[src/rtl/fetch_unit_if.sv]
// fetch_unit_if: bundles the instruction-memory request/response bus, the
// execute-stage redirect and the decode-side valid/ready handshake.
//   imem_req/imem_addr        fetch -> memory request (word address)
//   imem_ready                memory accepts the request this cycle
//   imem_rvalid/imem_rdata    in-order read responses
//   redirect/redirect_pc      taken branch/jump from execute
//   instr_valid/instr_ready   decode handshake
//   instruction/instr_pc      head instruction word and its PC
//   fetch_fault               misaligned redirect target flag
// master: the fetch unit side.  slave: the memory/execute/decode side.
interface fetch_unit_if;
  logic        imem_req;
  logic [31:0] imem_addr;
  logic        imem_ready;
  logic        imem_rvalid;
  logic [31:0] imem_rdata;
  logic        redirect;
  logic [31:0] redirect_pc;
  logic        instr_valid;
  logic        instr_ready;
  logic [31:0] instruction;
  logic [31:0] instr_pc;
  logic        fetch_fault;

  modport master (
    output imem_req, imem_addr, instr_valid, instruction, instr_pc, fetch_fault,
    input  imem_ready, imem_rvalid, imem_rdata, redirect, redirect_pc, instr_ready
  );

  modport slave (
    input  imem_req, imem_addr, instr_valid, instruction, instr_pc, fetch_fault,
    output imem_ready, imem_rvalid, imem_rdata, redirect, redirect_pc, instr_ready
  );
endinterface

[src/rtl/fetch_unit.sv]
// fetch_unit: instruction fetch stage in front of the decoder.
// Owns the PC, issues in-order word requests to instruction memory, buffers
// returned words with their PCs in a DEPTH-entry queue and presents the queue
// head to decode over valid/ready. A redirect from execute flushes the queue
// and discards responses still in flight.
// Ports:
//   clk    rising-edge clock
//   reset  asynchronous active-low reset
//   bus    fetch_unit_if.master (memory bus, redirect, decode handshake)
// Parameters:
//   RESET_PC  first PC fetched after reset
//   DEPTH     queue entries and cap on in-flight plus queued words (2^n, >= 2)
// Optional feature: define MISALIGN_CHECK_EN to flag redirects whose target
// has nonzero low bits (fetch_fault, sticky FAULT state). Without it the low
// target bits are ignored and fetch_fault is tied low.
module fetch_unit #(
  parameter logic [31:0] RESET_PC = 32'h0000_0000,
  parameter int          DEPTH    = 2
) (
  input  logic         clk,
  input  logic         reset,
  fetch_unit_if.master bus
);

  localparam int          PW      = (DEPTH > 1) ? $clog2(DEPTH) : 1;
  localparam int          CW      = PW + 1;
  localparam logic [CW:0] DEPTH_W = (CW+1)'(DEPTH);

  localparam logic [1:0] BOOT  = 2'd0;
  localparam logic [1:0] RUN   = 2'd1;
  localparam logic [1:0] FLUSH = 2'd2;
`ifdef MISALIGN_CHECK_EN
  localparam logic [1:0] FAULT = 2'd3;
`endif

  function automatic logic [31:0] pc_inc(input logic [31:0] pc);
    return pc + 32'd4;
  endfunction

  function automatic logic [31:0] pc_align(input logic [31:0] pc);
    return pc & 32'hFFFF_FFFC;
  endfunction

  // PC of the oldest outstanding request: all non-discarded requests are
  // contiguous words ending just below the current pc.
  function automatic logic [31:0] pc_oldest(input logic [31:0] pc,
                                            input logic [CW-1:0] n);
    return pc - {{(30-CW){1'b0}}, n, 2'b00};
  endfunction

  logic [1:0]    state_p0;
  logic [31:0]   pc_p0;
  logic [CW-1:0] inflight_p0;
  logic [CW-1:0] discard_p0;
`ifdef MISALIGN_CHECK_EN
  logic          fault_p0;
  logic          misalign;
`endif

  logic [31:0]   ins_p1 [DEPTH];
  logic [31:0]   pc_p1  [DEPTH];
  logic [PW-1:0] rd_p1;
  logic [PW-1:0] wr_p1;
  logic [CW-1:0] cnt_p1;

  logic          running;
  logic          vld_p1;
  logic          pop;
  logic          req;
  logic          xfer;
  logic          rsp;
  logic          drop;
  logic          push;
  logic [CW:0]   used;
  logic [CW-1:0] inflight_nx;
  logic [CW-1:0] discard_dec;
  logic [PW-1:0] head_idx;

  always_comb begin
    running     = (state_p0 == RUN) || (state_p0 == FLUSH);
    vld_p1      = (cnt_p1 != '0);
    pop         = vld_p1 && bus.instr_ready;
    // A pop this cycle frees a credit immediately, which keeps one word per
    // cycle flowing with only two entries.
    used        = {1'b0, inflight_p0} + {1'b0, cnt_p1} - {{CW{1'b0}}, pop};
    req         = running && !bus.redirect && (used < DEPTH_W);
    xfer        = req && bus.imem_ready;
    // Stray responses with nothing outstanding (e.g. after reset) are ignored.
    rsp         = bus.imem_rvalid && (inflight_p0 != '0);
    drop        = rsp && ((discard_p0 != '0) || bus.redirect);
    push        = rsp && !drop;
    inflight_nx = inflight_p0 + CW'(xfer) - CW'(rsp);
    discard_dec = discard_p0 - CW'(rsp && (discard_p0 != '0));
    // When empty, show the most recently consumed entry so the outputs hold.
    head_idx    = vld_p1 ? rd_p1 : rd_p1 - PW'(1);
`ifdef MISALIGN_CHECK_EN
    misalign    = (bus.redirect_pc[1:0] != 2'b00);
`endif
  end

  assign bus.imem_req    = req;
  assign bus.imem_addr   = pc_p0;
  assign bus.instr_valid = vld_p1;
  assign bus.instruction = ins_p1[head_idx];
  assign bus.instr_pc    = pc_p1[head_idx];
`ifdef MISALIGN_CHECK_EN
  assign bus.fetch_fault = fault_p0;
`else
  assign bus.fetch_fault = 1'b0;
`endif

  // ---- stage p0: PC, request credits, redirect/flush control ----
  always_ff @(posedge clk or negedge reset) begin
    if (!reset) begin
      state_p0    <= BOOT;
      pc_p0       <= RESET_PC;
      inflight_p0 <= '0;
      discard_p0  <= '0;
`ifdef MISALIGN_CHECK_EN
      fault_p0    <= 1'b0;
`endif
    end else begin
      inflight_p0 <= inflight_nx;
      if (bus.redirect) begin
        pc_p0      <= pc_align(bus.redirect_pc);
        discard_p0 <= inflight_nx;
`ifdef MISALIGN_CHECK_EN
        fault_p0   <= misalign;
        if (misalign) state_p0 <= FAULT;
        else          state_p0 <= (inflight_nx != '0) ? FLUSH : RUN;
`else
        state_p0   <= (inflight_nx != '0) ? FLUSH : RUN;
`endif
      end else begin
        if (xfer) pc_p0 <= pc_inc(pc_p0);
        discard_p0 <= discard_dec;
        case (state_p0)
          BOOT:       state_p0 <= RUN;
          RUN, FLUSH: state_p0 <= (discard_dec != '0) ? FLUSH : RUN;
          default:    state_p0 <= state_p0;
        endcase
      end
    end
  end

  // ---- stage p1: instruction queue ----
  always_ff @(posedge clk or negedge reset) begin
    if (!reset) begin
      rd_p1  <= '0;
      wr_p1  <= '0;
      cnt_p1 <= '0;
      for (int i = 0; i < DEPTH; i++) begin
        ins_p1[i] <= '0;
        pc_p1[i]  <= '0;
      end
    end else begin
      if (push) begin
        ins_p1[wr_p1] <= bus.imem_rdata;
        pc_p1[wr_p1]  <= pc_oldest(pc_p0, inflight_p0);
      end
      if (bus.redirect) begin
        rd_p1  <= rd_p1 + PW'(pop);
        wr_p1  <= rd_p1 + PW'(pop);
        cnt_p1 <= '0;
      end else begin
        rd_p1  <= rd_p1 + PW'(pop);
        wr_p1  <= wr_p1 + PW'(push);
        cnt_p1 <= cnt_p1 + CW'(push) - CW'(pop);
      end
    end
  end

endmodule
[src/flat_wrapper.sv]
// flat-port wrapper written by rule: the top's interface ports become plain ports
module fetch_unit_flat 
#(
  parameter logic [31:0] RESET_PC = 32'h0000_0000,
  parameter int          DEPTH    = 2
)
  (clk, reset, bus_imem_req, bus_imem_addr, bus_instr_valid, bus_instruction, bus_instr_pc, bus_fetch_fault, bus_imem_ready, bus_imem_rvalid, bus_imem_rdata, bus_redirect, bus_redirect_pc, bus_instr_ready);
  fetch_unit_if bus_i ();
  input  logic clk;
  input  logic reset;
  output wire logic [$bits(bus_i.imem_req)-1:0] bus_imem_req;
  output wire logic [$bits(bus_i.imem_addr)-1:0] bus_imem_addr;
  output wire logic [$bits(bus_i.instr_valid)-1:0] bus_instr_valid;
  output wire logic [$bits(bus_i.instruction)-1:0] bus_instruction;
  output wire logic [$bits(bus_i.instr_pc)-1:0] bus_instr_pc;
  output wire logic [$bits(bus_i.fetch_fault)-1:0] bus_fetch_fault;
  input wire logic [$bits(bus_i.imem_ready)-1:0] bus_imem_ready;
  input wire logic [$bits(bus_i.imem_rvalid)-1:0] bus_imem_rvalid;
  input wire logic [$bits(bus_i.imem_rdata)-1:0] bus_imem_rdata;
  input wire logic [$bits(bus_i.redirect)-1:0] bus_redirect;
  input wire logic [$bits(bus_i.redirect_pc)-1:0] bus_redirect_pc;
  input wire logic [$bits(bus_i.instr_ready)-1:0] bus_instr_ready;
  assign bus_imem_req = bus_i.imem_req;
  assign bus_imem_addr = bus_i.imem_addr;
  assign bus_instr_valid = bus_i.instr_valid;
  assign bus_instruction = bus_i.instruction;
  assign bus_instr_pc = bus_i.instr_pc;
  assign bus_fetch_fault = bus_i.fetch_fault;
  assign bus_i.imem_ready = bus_imem_ready;
  assign bus_i.imem_rvalid = bus_imem_rvalid;
  assign bus_i.imem_rdata = bus_imem_rdata;
  assign bus_i.redirect = bus_redirect;
  assign bus_i.redirect_pc = bus_redirect_pc;
  assign bus_i.instr_ready = bus_instr_ready;
  fetch_unit #(.RESET_PC(RESET_PC), .DEPTH(DEPTH)) u_core (.clk(clk), .reset(reset), .bus(bus_i));
endmodule
[config.mk]
export PLATFORM = asap7
export DESIGN_NAME = fetch_unit_flat
export DESIGN_NICKNAME = d
export VERILOG_FILES = /design/src/rtl/fetch_unit_if.sv /design/src/rtl/fetch_unit.sv /design/src/flat_wrapper.sv
export SDC_FILE = /design/constraint.sdc
export NUM_CORES = 1
export LEC_CHECK = 0
export BUFFER_PORTS_ARGS = -buffer_cell BUFx2_ASAP7_75t_R
export CAP_MARGIN = 20
export CORE_UTILIZATION = 40
export CORNER = TC
export CTS_BUF_LIST = BUFx2_ASAP7_75t_R
export DETAILED_ROUTE_END_ITERATION = 8
export GPL_TIMING_DRIVEN = 0
export SLEW_MARGIN = 20
export SYNTH_ARGS = -nofsm -noshare
export SYNTH_HDL_FRONTEND = slang
export SYNTH_SLANG_ARGS = --single-unit
export TNS_END_PERCENT = 30
[constraint.sdc]
# times in ps, capacitances in fF
create_clock -name clk -period 1060 [get_ports clk]
set_input_delay 212 -clock clk [delete_from_list [all_inputs] [get_ports clk]]
set_output_delay 212 -clock clk [all_outputs]
set_load 3 [all_outputs]
[asap7_excerpts/config.mk]
# Excerpt of asap7/config.mk
# The design's config.mk overrides what is set with ?=.
export DONT_USE_CELLS          = *x1p*_ASAP7* *xp*_ASAP7*
export DONT_USE_CELLS          += SDF* ICG*
export IO_PLACER_H             ?= M4
export IO_PLACER_V             ?= M5
export MIN_ROUTING_LAYER       ?= M2
export MIN_CLK_ROUTING_LAYER   ?= M4
export MAX_ROUTING_LAYER       ?= M7
[asap7_excerpts/tech.lef]
# Excerpt of asap7/lef/asap7_tech_1x_201209.lef
LAYER M1
  TYPE ROUTING ;
  DIRECTION VERTICAL ;
  PITCH 0.036 ;
  WIDTH 0.018 ;
END M1
LAYER M2
  TYPE ROUTING ;
  DIRECTION HORIZONTAL ;
  WIDTH 0.018 ;
  PITCH 0.045 0.036 ;
END M2
LAYER M3
  TYPE ROUTING ;
  DIRECTION VERTICAL ;
  PITCH 0.036 ;
  WIDTH 0.018 ;
END M3
LAYER M4
  TYPE ROUTING ;
  DIRECTION HORIZONTAL ;
  PITCH 0.048 ;
  WIDTH 0.024 ;
END M4
LAYER M5
  TYPE ROUTING ;
  DIRECTION VERTICAL ;
  PITCH 0.048 ;
  WIDTH 0.024 ;
END M5
LAYER M6
  TYPE ROUTING ;
  DIRECTION HORIZONTAL ;
  PITCH 0.064 ;
  WIDTH 0.032 ;
END M6
LAYER M7
  TYPE ROUTING ;
  DIRECTION VERTICAL ;
  PITCH 0.064 ;
  WIDTH 0.032 ;
  TYPE ROUTING ;
  DIRECTION VERTICAL ;
END M7
# Excerpt of asap7/lef/asap7sc7p5t_28_R_1x_220121a.lef
SITE asap7sc7p5t
  CLASS CORE ;
  SIZE 0.054 BY 0.270 ;
END asap7sc7p5t
[asap7_excerpts/setRC.tcl]
# Excerpt of asap7/setRC.tcl
# kohm/um and fF/um, for estimates until the routed wires are extracted.
set_layer_rc -layer M2 -resistance 4.62311E-02 -capacitance 1.84542E-01
set_layer_rc -layer M3 -resistance 3.63251E-02 -capacitance 1.53955E-01
set_layer_rc -layer M4 -resistance 2.03083E-02 -capacitance 1.89434E-01
set_layer_rc -layer M5 -resistance 1.93005E-02 -capacitance 1.71593E-01
set_layer_rc -layer M6 -resistance 1.18619E-02 -capacitance 1.76146E-01
set_layer_rc -layer M7 -resistance 1.25311E-02 -capacitance 1.47030E-01
set_wire_rc -signal -resistance 3.23151E-02 -capacitance 1.73323E-01
set_wire_rc -clock -resistance 5.13971E-02 -capacitance 1.44549E-01
[asap7_excerpts/cells.lib]
/* Excerpt of the cell library that the flow read, with its values unchanged. It holds, for a
   selection of cell families, the type with the most instances after synthesis. Some cells of the
   worst setup path after synthesis are included. Some of that path's arcs have their delay table,
   in full. Of an arc's conditions, only those that set its delay on the path are kept. All files
   have the units and conditions of the first. Other cells, attributes and tables are omitted. */
/* asap7/lib/NLDM/asap7sc7p5t_AO_RVT_TT_nldm_211120.lib.gz */
library (asap7sc7p5t_AO_RVT_TT_nldm_211120) {
  delay_model : table_lookup;
  capacitive_load_unit (1,ff);
  leakage_power_unit : "1pW";
  time_unit : "1ps";
  voltage_unit : "1V";
  input_threshold_pct_fall : 50;
  input_threshold_pct_rise : 50;
  nom_temperature : 25;
  nom_voltage : 0.7;
  output_threshold_pct_fall : 50;
  output_threshold_pct_rise : 50;
  slew_lower_threshold_pct_fall : 10;
  slew_lower_threshold_pct_rise : 10;
  slew_upper_threshold_pct_fall : 90;
  slew_upper_threshold_pct_rise : 90;
  operating_conditions (PVT_0P7V_25C) {
    process : 1;
    temperature : 25;
    voltage : 0.7;
  }
  lu_table_template (delay_template_7x7_x1) {
    variable_1 : input_net_transition;
    variable_2 : total_output_net_capacitance;
  }
  cell (AO21x1_ASAP7_75t_R) {
    area : 0.08748;
    leakage_power () {
      value : 121.333;
    }
    pin (Y) {
      direction : output;
      function : "(A1 * A2) + (B)";
    }
    pin (A1) {
      direction : input;
      capacitance : 0.556025;
    }
    pin (A2) {
      direction : input;
      capacitance : 0.57002;
    }
    pin (B) {
      direction : input;
      capacitance : 0.570737;
    }
  }
  cell (AO22x1_ASAP7_75t_R) {
    area : 0.13122;
    pin (Y) {
      direction : output;
      function : "(A1 * A2) + (B1 * B2)";
      timing () {
        related_pin : "A2";
        timing_sense : positive_unate;
        timing_type : combinational;
        when : "(A1 * !B1 * B2)";
        cell_rise (delay_template_7x7_x1) {
          index_1 ("5, 10, 20, 40, 80, 160, 320");
          index_2 ("0.72, 1.44, 2.88, 5.76, 11.52, 23.04, 46.08");
          values ( \
            "21.4434, 25.0769, 31.4204, 43.1537, 66.0302, 111.507, 202.309", \
            "22.9466, 26.574, 32.9171, 44.655, 67.5359, 113.016, 203.82", \
            "26.2418, 29.8596, 36.2066, 47.9549, 70.8388, 116.329, 207.138", \
            "31.8018, 35.4712, 41.8559, 53.6247, 76.536, 122.041, 212.85", \
            "39.4461, 43.2104, 49.6956, 61.5817, 84.5814, 130.107, 220.925", \
            "49.8044, 53.8199, 60.4123, 72.3205, 95.351, 141.084, 231.898", \
            "63.2217, 67.6722, 74.704, 86.7974, 109.601, 155.272, 246.215" \
          );
        }
      }
    }
    pin (A1) {
      direction : input;
      capacitance : 0.373286;
    }
    pin (A2) {
      direction : input;
      capacitance : 0.408576;
    }
    pin (B1) {
      direction : input;
      capacitance : 0.396932;
    }
    pin (B2) {
      direction : input;
      capacitance : 0.423442;
    }
  }
}
/* asap7/lib/NLDM/asap7sc7p5t_INVBUF_RVT_TT_nldm_220122.lib.gz */
library (asap7sc7p5t_INVBUF_RVT_TT_nldm_211120) {
  lu_table_template (delay_template_7x7_x1) {
    variable_1 : input_net_transition;
    variable_2 : total_output_net_capacitance;
  }
  cell (BUFx6f_ASAP7_75t_R) {
    area : 0.1458;
    pin (Y) {
      direction : output;
      function : "A";
      timing () {
        related_pin : "A";
        timing_sense : positive_unate;
        timing_type : combinational;
        cell_rise (delay_template_7x7_x1) {
          index_1 ("5, 10, 20, 40, 80, 160, 320");
          index_2 ("2.88, 5.76, 11.52, 23.04, 46.08, 92.16, 184.32");
          values ( \
            "14.6889, 17.1104, 21.3629, 29.3102, 44.8283, 75.684, 137.297", \
            "16.4199, 18.8364, 23.095, 31.0416, 46.5694, 77.4367, 139.047", \
            "19.7255, 22.1322, 26.3731, 34.3126, 49.7557, 80.5637, 142.182", \
            "24.7103, 27.1907, 31.4782, 39.4574, 54.9336, 85.8037, 147.427", \
            "31.5073, 34.1041, 38.4662, 46.4557, 61.9693, 92.7839, 154.335", \
            "40.4254, 43.3018, 47.886, 55.9021, 71.342, 102.21, 164.215", \
            "51.7087, 55.0676, 60.1395, 68.4044, 83.7605, 114.497, 176.085" \
          );
        }
      }
    }
    pin (A) {
      direction : input;
      capacitance : 1.20287;
    }
  }
}
/* asap7/lib/NLDM/asap7sc7p5t_SEQ_RVT_TT_nldm_220123.lib */
library (asap7sc7p5t_SEQ_RVT_TT_nldm_220123) {
  cell (DFFASRHQNx1_ASAP7_75t_R) {
    area : 0.37908;
    leakage_power () {
      value : 288.555;
    }
    pin (QN) {
      direction : output;
      function : "IQN";
    }
    pin (CLK) {
      direction : input;
      capacitance : 0.462899;
    }
    pin (D) {
      direction : input;
      capacitance : 0.561679;
    }
    pin (RESETN) {
      direction : input;
      capacitance : 0.73979;
    }
    pin (SETN) {
      direction : input;
      capacitance : 1.07945;
    }
    ff (IQN,IQNN) {
      clear : "!SETN";
      clocked_on : "CLK";
      next_state : "!D";
      preset : "!RESETN";
    }
  }
}
/* asap7/lib/NLDM/asap7sc7p5t_SIMPLE_RVT_TT_nldm_211120.lib.gz */
library (asap7sc7p5t_SIMPLE_RVT_TT_nldm_211120) {
  cell (NOR2x1_ASAP7_75t_R) {
    area : 0.08748;
    leakage_power () {
      value : 82.0628;
    }
    pin (Y) {
      direction : output;
      function : "(!A * !B)";
    }
    pin (A) {
      direction : input;
      capacitance : 1.00136;
    }
    pin (B) {
      direction : input;
      capacitance : 1.01718;
    }
  }
}
Yosys cells after proc, flatten, opt, wreduce, memory -nomap -nowiden

Index checks and enable logic that the tools add are counted.

Register bits after elaboration: 170
Word-level logic and storage cells: 73

$add $sub $neg: 12
Magnitude comparators: 4
Equality and inequality tests: 2
Muxes and demuxes: 20
Bitwise logic cells: 2
Reduce and logical (&&, ||, !) cells: 22

Operators by type and width:

| operator                                                    | count |
|---|---|
| 2-to-1 mux 32 bit                                           | 9 |
| bitwise mux 64 bit                                          | 2 |
| adder 32 x 3 -> 32 bit (second input constant)              | 1 |
| demux 32 bit (select 1 bit)                                 | 1 |
| subtractor 32 x 4 -> 32 bit                                 | 1 |
| nonzero test 2 bit                                          | 6 |
| 2-to-1 mux 2 bit                                            | 5 |
| logical AND 1 bit                                           | 9 |
| subtractor 2 x 1 -> 2 bit                                   | 3 |
| adder 2 x 1 -> 2 bit                                        | 2 |
| greater-or-equal comparator 2 bit (second input constant)   | 2 |
| inverter 1 -> 2 bit                                         | 2 |
| case mux 2 bit (2 select lines)                             | 1 |
| adder 2 x 2 -> 3 bit                                        | 1 |
| less-than comparator 3 x 2 -> 1 bit (second input constant) | 1 |
| nonzero test 3 bit                                          | 1 |
| subtractor 3 x 1 -> 3 bit                                   | 1 |
| adder 1 bit                                                 | 2 |
| equality test 2 x 1 -> 1 bit (second input constant)        | 1 |
| equality test 2 bit (second input constant)                 | 1 |
| zero test 1 bit                                             | 2 |
| zero test 2 bit                                             | 1 |
| logical OR 1 bit                                            | 2 |
| less-than comparator 2 x 1 -> 1 bit (second input constant) | 1 |
| other kinds (3)                                             | 4 |

Longest topological paths before layout

Word-level depth: 11
Gate-level depth with buffers: 10
Depth with buffers taken out: 9

Worst setup path after synthesis

OpenSTA, ideal clock, no wires.

Path kind: input port to output port
Start point: input bus_instr_ready
End point: output bus_imem_req
Arrival time: 339.6 ps
Data required time: 848.0 ps
Slack: 508.4 ps
Stages on the path: 5
Buffers on the path: 1
Path through: BUFx6f -> AND2x2 -> AO21x1 -> AO22x1 -> AND3x1

Cells in the longest elaborated chain, start to end: 4

RTL lines:

| element                             | line               | text |
|---|---|---|
| start: declaration                  | flat_wrapper.sv:22 | `input wire logic [$bits(bus_i.instr_ready)-1:0] bus_instr_ready;` |
| logical AND 1 bit                   | fetch_unit.sv:82   | `pop = vld_p1 && bus.instr_ready;` |
| subtractor 3 x 1 -> 3 bit           | fetch_unit.sv:85   | `used = {1'b0, inflight_p0} + {1'b0, cnt_p1} - {{CW{1'b0}}, pop};` |
| less-than comparator 3 x 2 -> 1 bit | fetch_unit.sv:86   | `req = running && !bus.redirect && (used < DEPTH_W);` |
| logical AND 1 bit                   | fetch_unit.sv:86   |  |
| end: declaration                    | flat_wrapper.sv:11 | `output wire logic [$bits(bus_i.imem_req)-1:0] bus_imem_req;` |

No other way between the ends.

Worst setup path after layout

Same ends and word-level chain as after synthesis.

The excerpt's cells in the synthesized netlist

Cells by type:

| library cell     | count | area of all instances (sq um) |
|---|---|---|
| DFFASRHQNx1      | 164   | 62.169 |
| AO21x1           | 151   | 13.209 |
| NOR2x1           | 133   | 11.635 |
| BUFx6f           | 5     | 0.729 |
| AO22x1           | 3     | 0.394 |
| other types (33) | 480   | 47.093 |
| total            | 936   | 135.230 |

Cell delays on the worst setup path before layout

OpenSTA, ideal clock, no wires.

Path kind: input port to output port
Arrival at the input port: 212.0 ps

Arc by arc:

| library cell | arc     | transitions  | input transition (ps) | fanout | output load (fF) | arc delay (ps) | arrival at the output (ps) |
|---|---|---|---|---|---|---|---|
| BUFx6f       | A -> Y  | rise -> rise | 0.0                   | 10     | 6.73             | 16.1           | 228.1 |
| AND2x2       | A -> Y  | rise -> rise | 14.2                  | 1      | 0.56             | 19.6           | 247.7 |
| AO21x1       | B -> Y  | rise -> rise | 8.2                   | 2      | 1.61             | 18.6           | 266.4 |
| AO22x1       | A2 -> Y | rise -> rise | 18.7                  | 4      | 2.32             | 33.3           | 299.7 |
| AND3x1       | A -> Y  | rise -> rise | 26.0                  | 2      | 3.42             | 40.0           | 339.6 |

Arrival time: 339.6 ps
Data required time: 848.0 ps
Slack: 508.4 ps

==> out/results.txt <==
Status -> completed
Fin. Hold Viols -> 0
Final nets -> 1356
Fin Setup TNS -> 0 ps
Clock Path Buffers -> 2
Total net switching power -> 402 µW
Area grow syn2layout -> 19.6%
Worst Max-Slew Pin Slew -> 138 ps
Critical path required time -> 848 ps
Pwr/cell area -> 5980 mW/mm²
Fmax -> 1650 MHz
Mean post-synth cell area -> 0.144 µm²
CTS clk-pin slew, worst paths -> 42 ps
Slew headroom -> 56.7%
Pin count of the biggest net entering global routing -> 67
Clock Sinks -> 164
First drt pass iteration count -> 4
Die area -> 416 µm²
CP Launch Type -> input port
Final period util -> 57.3%
CTS Buf Count -> 17
Setup Buffers After CTS -> 0
Crit end category -> output port
Synthesis warning total -> 1
Vias in the first global route -> 9294
Via count -> 10000
Hpwl dp -> 2430 µm
Net Sw Frac -> 41.6%
Hold-fix buffers, CTS -> 0
Flop pwr share -> 37.6%
Grt ovf -> 0
Setup Skew -> 9.97 ps
Peak supply drop -> 0.00154 V
Synthesized instance count -> 936
Final antenna-violating net count -> 0
CTS H-tree lvls -> 4
Total wire length -> 3260 µm
Max-cap violations -> 0
IO buf count -> 161
Clock power share -> 9.4%
Skew-Pair Late Insertion Delay -> 88 ps
Total power -> 967 µW
Internal -> 565 µW
Synth cell types -> 38
Max Slew Vio Count -> 0
Boundary Pins -> 169
CP Max Fanout -> 10
DRC errors left -> 0
Dpl cells -> 1400
GPL Wtd Cong -> 0.551
Final min period -> 607 ps
Initial Utilization -> 40.7%
Top FF cell, synth -> DFFASRHQNx1
Hold Path Class -> register to register
Routed len/inst -> 2.27 µm
Gr usage total -> 9.54%
Netlist Area Pre-Place -> 135 µm²
Worst EP arrival -> 395 ps
Vias/cell -> 6.99
Sequential area share after synthesis -> 46.0%
PnR worst setup slack -> 453 ps
Finished Layout Cells -> 1432
CP Class -> input port to output port
Unrepaired setup endpoints after global routing -> no
Die Wd -> 20.4 µm
Post-CTS sizing -> 0
Core Area -> 332 µm²
Clock Root Buffer -> BUFx2
Global-route wire length before repair -> 4970 µm
Fin util -> 48.7%
Async set-reset flop share out of synthesis -> 100%
Chip height -> 20.4 µm
Core Rows -> 67
#FFs+latches synth -> 164
Comb power frac -> 53.0%
Leak Pwr -> 105 nW
DR iter-0 viols -> 184
Ratio of cells with drive above 1 in the final layout -> 34.1%
Post-Place Worst Slack -> 456 ps
Antenna Cells -> 0
CTS tree -> built
Final setup vio count -> 0
-- per-layer routing --
layer	global-route usage, %	wire length (µm)	share of wire, %
M2	22.7	1250	38
M3	19.3	1600	49
M4	2.74	320	9.8
M5	1.91	79	2.4
M6	0	0	0
M7	0	0	0
-- area by class of cell --
| cell class | instances | area [µm²] |
|---|---|---|
| inverter | 45 | 1.97 |
| sequential | 164 | 62.2 |
| tap | 134 | 3.91 |
| buffer | 82 | 6.43 |
| clock buffer | 19 | 1.39 |
| tie | 169 | 7.39 |
| multi-input combinational | 643 | 64.6 |
| fill | 1841 | 170 |
| timing repair buffer | 163 | 12.7 |
| clock inverter | 13 | 1.27 |
-- registers in the layout (all words and copies together), names as in the netlist --
register              cells
u_core.discard_p0         2
u_core.bus.imem_addr     30
u_core.wr_p1              1
u_core.rd_p1              1
u_core.state_p0           2
u_core.cnt_p1             2
u_core.inflight_p0        2
u_core.pc_p1             60
u_core.ins_p1            64
-- path summary, 6_finish.rpt --
check / from / slack [ps] / to / cells after the start
worst max-delay path: bus_instr_ready / 453 / bus_imem_req / 7
worst min-delay path: u_core.pc_p1[3] / 57 / u_core.pc_p1[3] / 1
worst max register to register: u_core.inflight_p0[0] / 617 / u_core.pc_p1[57] / 10
worst min register to register: u_core.pc_p1[3] / 57 / u_core.pc_p1[3] / 1
max in group asynchronous: reset / 782 / u_core.pc_p1[35] / 3
min in group asynchronous: reset / 111 / u_core.bus.imem_addr[13] / 1
-- kinds of logic (layout without fill, tap and decap cells) --
logic type | Yosys count | in the layout | share of synthesized area, %
adder cells (fa/ha/maj) | 1 | 1 | 0.151
other | 2 | 169 | 0.0647
flip-flops | 164 | 164 | 46.0
AO/OA/AOI/OAI | 275 | 275 | 20.9
XOR/XNOR | 39 | 39 | 4.63
buffers and inverters | 127 | 322 | 6.21
AND/OR/NAND/NOR | 328 | 328 | 22.1
-- stage by stage --
stage / hold WS, ps / area [µm²]
floorplan: 55.3 / 143
global route: 59.1 / 162
CTS: 56.5 / 162
global placement: 58.8 / 158
finish: 56.7 / 162
detailed placement: 59.6 / 159
-- worst max-delay path, stage by stage --
cell and delay, ps:
BUFx2 18, BUFx6f 22, AND2x2 20, AO21x1 20, AO22x1 38, AND3x1 35
BUFx2 27
-- cells in the final DEF, fill, tap and decap left out, types with 9 or more instances in the layout --
master / netlist / layout
INVx1: 45 / 45
AO21x1: 151 / 151
AND4x1: 19 / 19
OR3x1: 14 / 14
OA211x2: 13 / 13
OR5x1: 9 / 9
XNOR2x2: 35 / 35
DFFASRHQNx1: 164 / 164
BUFx2: 73 / 252
AOI21x1: 68 / 68
AND2x2: 86 / 86
OA21x2: 12 / 12
NAND2x1: 16 / 16
OR4x1: 14 / 14
TIEHIx1: 1 / 164
AND3x1: 18 / 18
NOR2x1: 133 / 133
-- synthesized netlist by cell type (4+ instances only) --
| cell type | number | area, µm² |
|---|---|---|
| OR2x2 | 8 | 0.700 |
| AND4x1 | 19 | 1.94 |
| INVx1 | 45 | 1.97 |
| OR5x1 | 9 | 1.05 |
| AND3x1 | 18 | 1.57 |
| BUFx6f | 5 | 0.729 |
| OAI21x1 | 5 | 0.583 |
| AND5x1 | 8 | 0.933 |
| XOR2x2 | 4 | 0.642 |
| AO32x1 | 8 | 0.933 |
| NOR2x1 | 133 | 11.6 |
| AOI21x1 | 68 | 7.93 |
| AO221x1 | 7 | 1.02 |
| XNOR2x2 | 35 | 5.61 |
| OA211x2 | 13 | 1.52 |
| AO21x1 | 151 | 13.2 |
| NAND2x1 | 16 | 1.40 |
| OA21x2 | 12 | 1.22 |
| DFFASRHQNx1 | 164 | 62.2 |
| OR4x1 | 14 | 1.43 |
| OR3x1 | 14 | 1.22 |
| BUFx2 | 73 | 5.32 |
| AND2x2 | 86 | 7.52 |
-- power by group through the flow --
stage                     clock network [mW]  logic, mW  registers [mW]
final                                 0.0913      0.512           0.363
after global routing                  0.0983      0.540           0.369
after CTS                             0.0929      0.519           0.363
after detailed placement                   0      0.517           0.370
after global placement                     0      0.514           0.370
after floorplan                            0      0.397           0.363
No activity file was read; power rests on OpenSTA's default activity.
